<file path="src/rtl/cook_sequencer.sv">
// rtl/cook_sequencer.sv - microwave cook controller: timebase, power duty gating, countdown, pause/cancel, done buzzer
module cook_sequencer #(
   parameter int SLOT_CYC = 10_000_000,
   parameter int MAX_SEC  = 5999,
   parameter int ADD_SEC  = 30,
   parameter int BEEP_SEC = 3
) (
   input  logic        clk,
   input  logic        rst,
   input  logic        btn_start,
   input  logic        btn_stop,
   input  logic        btn_add,
   input  logic        door_open,
   input  logic [3:0]  power_lvl,
   output logic        motor_run,
   output logic        heat_on,
   output logic        buzzer,
   output logic        done_pulse,
   output logic [12:0] remain_sec,
   output logic [2:0]  state_o
);

   typedef enum logic [2:0] {
      IDLE  = 3'd0,
      COOK  = 3'd1,
      PAUSE = 3'd2,
      DONE  = 3'd3
   } state_t;

   localparam int CW = (SLOT_CYC > 1) ? $clog2(SLOT_CYC) : 1;
   localparam int BW = (BEEP_SEC > 1) ? $clog2(BEEP_SEC) : 1;

   state_t        state, nxt_state;
   logic [CW-1:0] slot_cnt, nxt_slot_cnt;
   logic [3:0]    slot_idx, nxt_slot_idx;
   logic [BW-1:0] beep_cnt, nxt_beep_cnt;
   logic [3:0]    power, nxt_power, power_clamped;
   logic [12:0]   remain, nxt_remain, remain_add, tick_add;
   logic          sec_tick, running;

   function automatic logic [12:0] sat_max(input logic [13:0] sum);
      return (sum > 14'(MAX_SEC)) ? 13'(MAX_SEC) : sum[12:0];
   endfunction

   assign power_clamped = (power_lvl > 4'd10) ? 4'd10 : power_lvl;
   assign remain_add    = sat_max({1'b0, remain} + 14'(ADD_SEC));
   assign tick_add      = sat_max({1'b0, remain} + 14'(ADD_SEC) - 14'd1);
   assign sec_tick      = (slot_idx == 4'd9) && (slot_cnt == CW'(SLOT_CYC - 1));

   always_comb begin
      nxt_state    = state;
      nxt_remain   = remain;
      nxt_power    = power;
      nxt_beep_cnt = beep_cnt;
      nxt_slot_cnt = '0;
      nxt_slot_idx = 4'd0;
      running      = 1'b0;
      case (state)
         IDLE: begin
            if (btn_stop) begin
               nxt_remain = 13'd0;
            end else begin
               if (btn_add) nxt_remain = remain_add;
               if (btn_start && !door_open && remain != 13'd0) begin
                  nxt_state = COOK;
                  nxt_power = power_clamped;
               end
            end
         end
         COOK: begin
            // pausing freezes remain; the partial second is dropped with the timebase
            if (btn_stop || door_open) begin
               nxt_state = PAUSE;
            end else if (sec_tick) begin
               if (btn_add) begin
                  nxt_remain = tick_add;
               end else if (remain <= 13'd1) begin
                  nxt_remain = 13'd0;
                  nxt_state  = DONE;
               end else begin
                  nxt_remain = remain - 13'd1;
               end
            end else if (btn_add) begin
               nxt_remain = remain_add;
            end
         end
         PAUSE: begin
            if (btn_stop) begin
               nxt_state  = IDLE;
               nxt_remain = 13'd0;
            end else begin
               if (btn_add) nxt_remain = remain_add;
               if (btn_start && !door_open) begin
                  nxt_state = COOK;
                  nxt_power = power_clamped;
               end
            end
         end
         DONE: begin
            if (btn_stop || door_open) begin
               nxt_state  = IDLE;
               nxt_remain = 13'd0;
            end else if (btn_add) begin
               nxt_state  = IDLE;
               nxt_remain = 13'(ADD_SEC);
            end else if (sec_tick) begin
               if (beep_cnt == BW'(BEEP_SEC - 1)) nxt_state = IDLE;
               else nxt_beep_cnt = beep_cnt + 1'b1;
            end
         end
         default: begin
            nxt_state  = IDLE;
            nxt_remain = 13'd0;
         end
      endcase

      running = (nxt_state == COOK) || (nxt_state == DONE);
      if (running && nxt_state == state) begin
         if (slot_cnt == CW'(SLOT_CYC - 1)) begin
            nxt_slot_idx = (slot_idx == 4'd9) ? 4'd0 : slot_idx + 4'd1;
         end else begin
            nxt_slot_cnt = slot_cnt + 1'b1;
            nxt_slot_idx = slot_idx;
         end
      end
      if (nxt_state != DONE || state != DONE) nxt_beep_cnt = '0;
   end

   // outputs are derived from next-state values so they align with the state register
   always_ff @(posedge clk) begin
      if (rst) begin
         state      <= IDLE;
         remain     <= 13'd0;
         power      <= 4'd0;
         slot_cnt   <= '0;
         slot_idx   <= 4'd0;
         beep_cnt   <= '0;
         motor_run  <= 1'b0;
         heat_on    <= 1'b0;
         buzzer     <= 1'b0;
         done_pulse <= 1'b0;
      end else begin
         state      <= nxt_state;
         remain     <= nxt_remain;
         power      <= nxt_power;
         slot_cnt   <= nxt_slot_cnt;
         slot_idx   <= nxt_slot_idx;
         beep_cnt   <= nxt_beep_cnt;
         motor_run  <= (nxt_state == COOK);
         heat_on    <= (nxt_state == COOK) && (nxt_slot_idx < nxt_power);
         buzzer     <= (nxt_state == DONE);
         done_pulse <= (nxt_state == DONE) && (state != DONE);
      end
   end

   assign remain_sec = remain;
   assign state_o    = state;

endmodule

</file>
<file path="config.mk">
export PLATFORM = asap7
export DESIGN_NAME = cook_sequencer
export DESIGN_NICKNAME = d
export VERILOG_FILES = /design/src/rtl/cook_sequencer.sv
export SDC_FILE = /design/constraint.sdc
export NUM_CORES = 1
export LEC_CHECK = 0
export ABC_AREA = 1
export BUFFER_PORTS_ARGS = -buffer_cell BUFx3_ASAP7_75t_R
export CAP_MARGIN = 20
export CORE_MARGIN = 0.5
export CORE_UTILIZATION = 43
export CORNER = TC
export DETAILED_ROUTE_END_ITERATION = 7
export MAX_ROUTING_LAYER = M5
export PLACE_DENSITY = 0.67
export SLEW_MARGIN = 20
export SYNTH_ARGS = -nofsm -noshare
export SYNTH_HDL_FRONTEND = slang
export SYNTH_SLANG_ARGS = --single-unit
</file>
<file path="constraint.sdc">
# times in ps, capacitances in fF
create_clock -name clk -period 680 [get_ports clk]
set_input_delay 68 -clock clk [delete_from_list [all_inputs] [get_ports clk]]
set_output_delay 68 -clock clk [all_outputs]
set_load 3 [all_outputs]
</file>
Word-level counts from Yosys, hierarchy flattened
Cells that the tools add are included.

cells by class
  add/subtract/negate cells = 6
  magnitude comparators = 5
  eq/ne operators = 13
  muxes and demuxes = 33
  bitwise gates (word level) = 4
  reduce and logical (&&, ||, !) cells = 17

operators by type and width
  kind                                                              count
  2-to-1 mux 13 bit                                                 10
  one-hot mux 13 bit (3 select lines)                               1
  2-to-1 mux 3 bit                                                  12
  2-to-1 mux 4 bit                                                  8
  > comparator 14 x 13 -> 1 bit (second input constant)             2
  adder 24 x 1 -> 24 bit (second input constant)                    1
  equality test 24 bit (second input constant)                      1
  adder 13 x 5 -> 14 bit (second input constant)                    1
  subtractor 14 x 1 -> 14 bit (second input constant)               1
  less-or-equal comparator 13 x 1 -> 1 bit (second input constant)  1
  nonzero test 13 bit                                               1
  subtractor 13 x 1 -> 13 bit (second input constant)               1
  one-hot mux 3 bit (4 select lines)                                1
  equality test 3 x 2 -> 1 bit (second input constant)              3
  one-hot mux 4 bit (2 select lines)                                1
  equality test 3 x 1 -> 1 bit (second input constant)              2
  logical AND 1 bit                                                 6
  inequality test 3 x 2 -> 1 bit (second input constant)            2
  AND reduction 5 bit                                               1
  adder 4 x 1 -> 4 bit (second input constant)                      1
  equality test 4 bit (second input constant)                       1
  > comparator 4 bit (second input constant)                        1
  less-than comparator 4 bit                                        1
  inverter 1 bit                                                    4
  11 further kinds                                                  14

word-level totals
  flip-flop bits (word level) = 54
  input bits = 10
  logic and storage cells = 88

Logic depth before layout (Yosys ltp)
Gate-level depths: netlist (run 1).

  depth in word-level cells = 12
  mapped depth = 16
  gate-level depth less buffers = 16

Least setup slack after synthesis (run 1)
OpenSTA, ideal clock, no wires.

  path kind = register to register
  from = register state[0] (netlist: state_o[0])
  to = register slot_cnt[8]
  setup time = 19.7 ps
  data arrival time = 364.5 ps
  data required time = 660.3 ps
  path slack = 295.7 ps
  cell stages (with the launch flop) = 14
  buffers on the path = 2
  clock period less this slack = 384.3 ps
  cell sequence = DFFHQNx1 > INVx3 > NOR2x2 > INVx2 > OR3x1 > AOI21x1 > AOI21x1 > INVx2 > AOI21x1 > NOR2x2 > AND4x1 > BUFx6f > BUFx12f > AND3x4

on the way
  longest elaborated chain between the ends = 10
  elaborated cells on any way between the ends = 24

ends and longest elaborated chain
  element                                                                              RTL line  RTL
  from (decl)                                                                          33        state_t state, nxt_state;
  from (signal assigned)                                                               143       state <= nxt_state;
  2-to-1 mux 3 bit, on equally long branches                                           107, 77
  2-to-1 mux 3 bit, on equally long branches                                           106, 75
  2-to-1 mux 3 bit, on equally long branches                                           103, 74
  2-to-1 mux 3 bit, on equally long branches                                           100, 72
  one-hot mux 3 bit (4 select lines)                                                   58        case (state)
  equality test 3 x 1 -> 1 bit / equality test 3 x 2 -> 1 bit (equally long branches)  117       running = (nxt_state == COOK) || (nxt_state == DONE);
  logical OR 1 bit                                                                     117
  logical AND 1 bit *                                                                  118       if (running && nxt_state == state) begin
  inverter 1 bit (no source line) *                                                    n/a
  OR reduction 3 bit (no source line) *                                                n/a
  to (signal assigned)                                                                 146       slot_cnt <= nxt_slot_cnt;
  to (decl)                                                                            34        logic [CW-1:0] slot_cnt, nxt_slot_cnt;

Every way passes the cells marked *; elsewhere a longest branch is shown, timed or not.
A chain may end at the register's enable or synchronous reset.

Final worst setup path (run 1)
  from = register remain[1] (netlist: remain_sec[1])
  to = register slot_cnt[3]

on the way
  longest elaborated chain between the ends = 11
  elaborated cells on any way between the ends = 17

ends and longest elaborated chain
  element                                                                              RTL line  RTL
  from (decl)                                                                          38        logic [12:0] remain, nxt_remain, remain_add, tick_add;
  from (signal assigned)                                                               144       remain <= nxt_remain;
  less-or-equal comparator 13 x 1 -> 1 bit                                             77        end else if (remain <= 13'd1) begin
  2-to-1 mux 3 bit                                                                     77
  2-to-1 mux 3 bit                                                                     75        if (btn_add) begin
  2-to-1 mux 3 bit                                                                     74        end else if (sec_tick) begin
  2-to-1 mux 3 bit                                                                     72        if (btn_stop || door_open) begin
  one-hot mux 3 bit (4 select lines) *                                                 58
  equality test 3 x 1 -> 1 bit / equality test 3 x 2 -> 1 bit (equally long branches)  117
  logical OR 1 bit                                                                     117
  logical AND 1 bit *                                                                  118
  inverter 1 bit (no source line) *                                                    n/a
  OR reduction 3 bit (no source line) *                                                n/a

Marked as above.

==> results of run 1 <==
[cell families after synthesis]
kind of cell              count (synthesis)
AOI/OAI and AO/OA                       153
other                                     1
DFF                                      53
buffers and inverters                   120
xor gates and xnor gates                 24
and+or+nand+nor                         254
[power by group through the flow]
stage	Clock (uW)	Combinational [uW]	Sequential (uW)
global route	66.0	78.6	98.8
finish	61.9	75.0	98.6
floorplan	0	69.1	99.9
global placement	0	74.4	103
detailed placement	0	74.9	103
CTS	63.6	75.1	98.6
[per-stage QoR]
step / hold slack [ps] / setup WS [ps] / cell area, sq um
final: 45.5 / 174 / 74.3
after global routing: 41.8 / 154 / 74.3
after global placement: 60.2 / 187 / 73.2
after floorplan: 57.6 / 296 / 70.2
after detailed placement: 60.9 / 176 / 73.2
after CTS: 41.3 / 175 / 74.3
[worst register-to-register path: stages, from the launching register on]
cell      delay (ps)
DFFHQNx1          87
NAND2x2           42
NOR2x2            33
AND3x2            32
AOI21x1           40
AOI21x1           30
INVx2             13
AOI21x1           17
NOR2x2            18
AND4x1            87
BUFx3             61
AND3x4            35
[worst max path at each step]
stage                        startpoint      endpoint  depth (start not counted)
final                     remain_sec[1]   slot_cnt[3]                         11
after CTS                 remain_sec[1]   slot_cnt[3]                         11
after global placement    remain_sec[1]  slot_cnt[11]                         11
after floorplan              state_o[0]   slot_cnt[8]                         13
after global routing      remain_sec[1]   slot_cnt[1]                         11
after detailed placement  remain_sec[1]   slot_cnt[3]                         11
[cells in the mapped netlist, drive strengths merged]
| cell | number | share of area |
|---|---|---|
| OAI22 | 4 | 0.0083 |
| OA22 | 1 | 0.0021 |
| OR2 | 2 | 0.0025 |
| XNOR2 | 2 | 0.0046 |
| AOI22 | 3 | 0.0062 |
| DFFHQN | 53 | 0.22 |
| AOI211 | 1 | 0.0025 |
| AND4 | 22 | 0.032 |
| OA21 | 29 | 0.042 |
| AO21 | 32 | 0.040 |
| AOI21 | 45 | 0.075 |
| OR3 | 13 | 0.016 |
| OA211 | 1 | 0.0017 |
| NOR2 | 66 | 0.088 |
| NAND3 | 16 | 0.038 |
| TIELO | 1 | 0.00062 |
| AO22 | 1 | 0.0019 |
| XOR2 | 22 | 0.050 |
| BUF | 24 | 0.033 |
| OR4 | 3 | 0.0044 |
| NAND2 | 63 | 0.081 |
| AND2 | 18 | 0.022 |
| OAI21 | 36 | 0.060 |
| NOR3 | 10 | 0.023 |
| INV | 96 | 0.062 |
| AND3 | 40 | 0.080 |
| AND5 | 1 | 0.0017 |
[flip-flops by register name, summed over array words and instances, names as in the netlist]
| signal | count |
|---|---|
| slot_cnt | 24 |
| done_pulse | 1 |
| slot_idx | 4 |
| state_o | 2 |
| remain_sec | 13 |
| beep_cnt | 2 |
| motor_run | 1 |
| power | 4 |
| buzzer | 1 |
| heat_on | 1 |
[per-layer routing]
layer  share of wire  global-route usage
M2              0.43               0.210
M3              0.47               0.165
M4             0.080              0.0228
M5             0.015              0.0147
M6                 0                   -
M7                 0                   -
[final cells by class]
| type | instances | area share |
|---|---|---|
| clock buffer | 7 | 0.0143 |
| clock inverter | 1 | 0.000981 |
| inverter | 96 | 0.0586 |
| multi-input combinational | 431 | 0.645 |
| sequential | 53 | 0.208 |
| tap | 94 | 0.0369 |
| tie | 1 | 0.000588 |
| timing repair buffer | 30 | 0.0353 |
==> impl_results.md, run 1 <==
* Final worst-path cycle share at 0.744
* Tot Pwr at 236 uW
* Placed Instances at 705
* Gate power share at 0.319
* Area Growth Syn to Fin at 5.94%
* Post-Route WL at 1.28 mm
* Die height at 13.8 microns
* Overall routing resource usage at 0.110
* Final core utilization at 0.462
* Row count at 47
* Skew final at 4.66 ps
* DRC viols at 0
* Buffers on Ports at 28
* Post-route ant nets at 0
* Iter 0 DRT Violations at 92
* Xor and xnor area share after synthesis at 0.0549
* Most frequent cells in the layout: 87 x INVx1, 60 x NAND2x1, 59 x NOR2x1
* Core area at 161 sq um
* Slew at the pin closest to its max-slew limit at 202 ps
* Via Count at 4,866
* Starting Density at 0.436
* RR Endpoint: slot_cnt[3]
* Num CTS Buffers at 5
* Clock-pin transition on the worst setup and hold timing paths at 30 ps
* Cell-internal power at 157 uW
* CP cell instances: NAND2x2 > NOR2x2 > AND3x2 > AOI21x1 > AOI21x1 > INVx2 > AOI21x1 > NOR2x2 > AND4x1 > BUFx3 > AND3x4
* Sequential cell area fraction in the yosys report at 0.220
* Vias per cell at 6.82
* R2R cell count at 11
* Syn nets at 615
* Worst reg2reg startpoint: remain_sec[1]
* Switching share of total power at 0.331
* Commonest non-fill, non-tap cell in the layout: INVx1
* DR WL/cell at 1.80 microns
* Clk Latency, worst-skew pair at 61 ps
* Crit path capture type: flop
* Synth cell types at 38
* Mean Syn Cell Area at 0.116 sq um
* Worst VDD drop at 0.00131 V
* GRT overflow at 0
* Yosys reg bits at 53
* First-pass GRT wire length at 2.14 mm
* Pin count of the biggest net entering global routing at 20
* Max H-tree Level at 2
* Worst path bufs/invs at 2
* Critical Path AT at 555 ps
* CP Class: flop to flop
* GPL Wtd Cong at 0.628
* Layout Nets at 628
* Critical path's slowest cell: DFFHQNx1
* Proportion of layout cells with a drive suffix above 1 at 0.246
* Post_cts resized at 0
* Leak pwr at 0.0669 uW
* Main combinational cell family by area after synthesis: simple AND/OR/NAND/NOR gates
* Clk pwr share at 0.263
* RSZ-0062 raised after global routing: false
* P_sw at 78.0 uW
* Hold worst-path end: power[2]
* CTS Buffer Depth at 2
* CTS Root Cell: BUFx4
* Setup violators final at 0
* Diodes inserted at 0
* Slew HR at 0.370
* CTS tree: built
* Fin cells at 713
* Worst path top cell family by delay: simple AND/OR/NAND/NOR gates
* R2R setup slack at 174 ps
* Number of global-route vias before repair at 4,640
* Adder-Cell Fraction of Synth Area at 0
* Simple-gate share of the synthesized area at 0.390
* Synthesized cell area at 70.2 sq um
* Min Tclk post-route at 506 ps
* Die area at 190 sq um
* Fmax at 1980 MHz
* Status: complete, no violations
* Die W at 13.8 microns
* Post-DP HPWL at 1.03 mm
* Hold buffers post-CTS at 0
* Final Hold Violating Endpoints at 0
* CP most frequent cell: AOI21x1
* Routed wl M3 at 608 microns
* Hold Path Depth at 4
* Setup Buffers After CTS at 0
* Crit start category: flop
* Final TNS setup at 0 ps
* Routed M4 length at 102 microns
* Fillers at 821
* Crit-path max cell delay at 87 ps
* Power Density at 3170 nW/um^2
* Seq pwr share at 0.419
* # IOs at 30
* Area of the multi-input gates at 48.0 sq um
* Synth warnings at 1
* Worst Hold Class: input port to flop
* Synth Instances at 605
* Peak fanout along the critical path at 13
* Worst EP required at 729 ps
* M2 WL at 551 microns
* CTS sink cnt at 53
* Register Area at 15.5 sq um
* Complex-gate fraction of the synthesized area at 0.239
* Drt first pass iters at 3
* Max Cap Viol at 0
* Hold path startpoint: power_lvl[2]
* Slew Limit Fails at 0
Note: power is estimated with default switching activity, not from simulation.
==> inputs of run 2 (changes only) <==
clock period = 470 ps   (was 680 ps; I/O delays follow)
==> run 2 against run 1 <==
Highest routed layer unchanged. Sequential share of layout area is 0.29 points lower. Cell area up 1.4%. Largest power group unchanged. Utilization increased by 0.64 points.
==> impl_results.md, run 2 (synthesis gave the netlist of run 1 again) <==
* Diodes inserted at 0 (unchanged)
* DR WL/cell at 1.85 microns (+2.6%)
* Slew Limit Fails at 0 (unchanged)
* Pin count of the biggest net entering global routing at 20 (unchanged)
* Setup violators final at 0 (unchanged)
* Proportion of layout cells with a drive suffix above 1 at 0.256 (+0.0108)
* Peak fanout along the critical path at 8 (-5)
* Die area at 190 sq um (unchanged)
* Hold buffers post-CTS at 0 (unchanged)
* Slew HR at 0.543 (+0.173)
* Final Hold Violating Endpoints at 0 (unchanged)
* Drt first pass iters at 4 (+1)
* Status: complete, no violations
* Layout Nets at 637 (+1.4%)
* Post-DP HPWL at 1.08 mm (+4.7%)
* Place WS at 44.1 ps (-132 ps)
* Max Cap Viol at 0 (unchanged)
* Critical path's slowest cell: DFFHQNx1
* Core area at 161 sq um (unchanged)
* Post-route ant nets at 0 (unchanged)
* RSZ-0062 raised after global routing: false
* Skew final at 4.85 ps (+0.190 ps)
* Tot Pwr at 347 uW (+47%)
* Buffers on Ports at 28 (unchanged)
* Fillers at 834 (+1.6%)
* Area of the multi-input gates at 48.0 sq um (unchanged)
* Crit start category: flop
* Die height at 13.8 microns (unchanged)
* Critical Path AT at 480 ps (-75 ps)
* Worst VDD drop at 0.00186 V (+43%)
* Most frequent cells in the layout: 87 x INVx1, 60 x NAND2x1, 59 x NOR2x1
* R2R setup slack at 42 ps (-132 ps)
* Row count at 47 (unchanged)
* Fmax at 2340 MHz (+18%)
* CP cell instances: NAND2x2 > NOR2x2 > OAI21x1 > NAND2x1 > NAND2x1 > INVx2 > NAND3x2 > NAND2x2 > NAND3x1 > OAI21x1 > AOI21x1 > OAI21x1 > AOI21x1
* Crit path capture type: flop
* Die W at 13.8 microns (unchanged)
* Area Growth Syn to Fin at 7.42%
* Iter 0 DRT Violations at 125 (+36%)
* Overall routing resource usage at 0.114 (+0.00370)
* Register Area at 15.5 sq um (unchanged)
* Crit-path max cell delay at 87 ps (about the same)
* Leak pwr at 0.0687 uW (+2.6%)
* GPL Wtd Cong at 0.611 (-2.7%)
* Max FFs per register at 24 (unchanged)
* Post-Route WL at 1.33 mm (+3.9%)
* Clock-pin transition on the worst setup and hold timing paths at 32 ps (+2 ps)
* Power Density at 4610 nW/um^2 (+45%)
* CTS sink cnt at 53 (unchanged)
* CP most frequent cell: OAI21x1
* CTS Root Cell: BUFx4
* CTS tree: built
* DRC viols at 0 (unchanged)
* CP Class: flop to flop
* Final worst-path cycle share at 0.910 (+0.167)
* Top reg by flops: slot_cnt
* Post_cts resized at 0 (unchanged)
* First-pass GRT wire length at 2.20 mm (+3.1%)
* Worst Hold Class: input port to flop
* Num CTS Buffers at 5 (unchanged)
* GRT overflow at 0 (unchanged)
* Via Count at 4,998 (+2.7%)
* Slew at the pin closest to its max-slew limit at 146 ps (-55.4 ps)
* Commonest non-fill, non-tap cell in the layout: INVx1
* Setup Buffers After CTS at 0 (unchanged)
* Worst EP required at 522 ps (-207 ps)
* CTS Buffer Depth at 2 (unchanged)
* Vias per cell at 6.92 (+1.4%)
* Number of global-route vias before repair at 4,694 (+1.2%)
* # IOs at 30 (unchanged)
* Clk Latency, worst-skew pair at 62 ps (about the same)
* Max H-tree Level at 2 (unchanged)
* Final worst slack at 42.2 ps (-132 ps)
* Min Tclk post-route at 428 ps (-77.9 ps)
* Starting Density at 0.436 (unchanged)
* Final TNS setup at 0 ps (unchanged)
-- run 2: changes by cell type in the layout (fill, tap and decap cells not counted), sizes merged --
cell	delta
BUF	+9
CKINVDC	+1
INV	-1
-- run 2: path summary, 6_finish.rpt --
check,startpoint,endpoint,cells past startpoint
worst max-delay path,remain_sec[1],remain_sec[2],13
worst min-delay path,rst,state_o[1],2
worst max register to register,remain_sec[1],remain_sec[2],13
worst min register to register,slot_cnt[23],slot_cnt[23],1
-- run 2: final cells by class --
| class | count | area share |
|---|---|---|
| Sequential cell | 53 | 0.205 |
| Tie cell | 1 | 0.000580 |
| Tap cell | 94 | 0.0364 |
| Clock inverter | 1 | 0.00426 |
| Clock buffer | 7 | 0.0141 |
| Timing Repair Buffer | 39 | 0.0453 |
| Inverter | 96 | 0.0578 |
| Multi-Input combinational cell | 431 | 0.637 |
-- run 2: where the power goes --
part | switching, uW | internal [uW]
Combinational | 64.9 | 46.8
Clock | 48.0 | 46.0
Sequential | 4.67 | 137
-- run 2: per-layer routing --
metal / wire [microns] / track usage / up-vias
M7: 0 / - / -
M6: 0 / - / 0
M5: 18 / 0.0125 / 0
M3: 658 / 0.176 / 213
M1: - / - / 2031
M4: 97 / 0.0218 / 28
M2: 558 / 0.214 / 2726
-- run 2: worst max-delay path, delay by kind of cell (launching register included) --
family,cells,cell delay (ps)
buf+inv,1,18
compound gates,5,114
simple gates,7,191
flops,1,87
-- run 2: through the flow --
| step | util | instances | hold WS, ps | area (sq um) |
|---|---|---|---|---|
| floorplan | - | 605 | 57.6 | 70.2 |
| global placement | 0.459 | 714 | 59.7 | 74.0 |
| detailed placement | 0.459 | 714 | 60.3 | 74.0 |
| CTS | 0.468 | 722 | 22.8 | 75.4 |
| global route | 0.468 | 722 | 22.4 | 75.4 |
| finish | 0.468 | 722 | 23.0 | 75.4 |
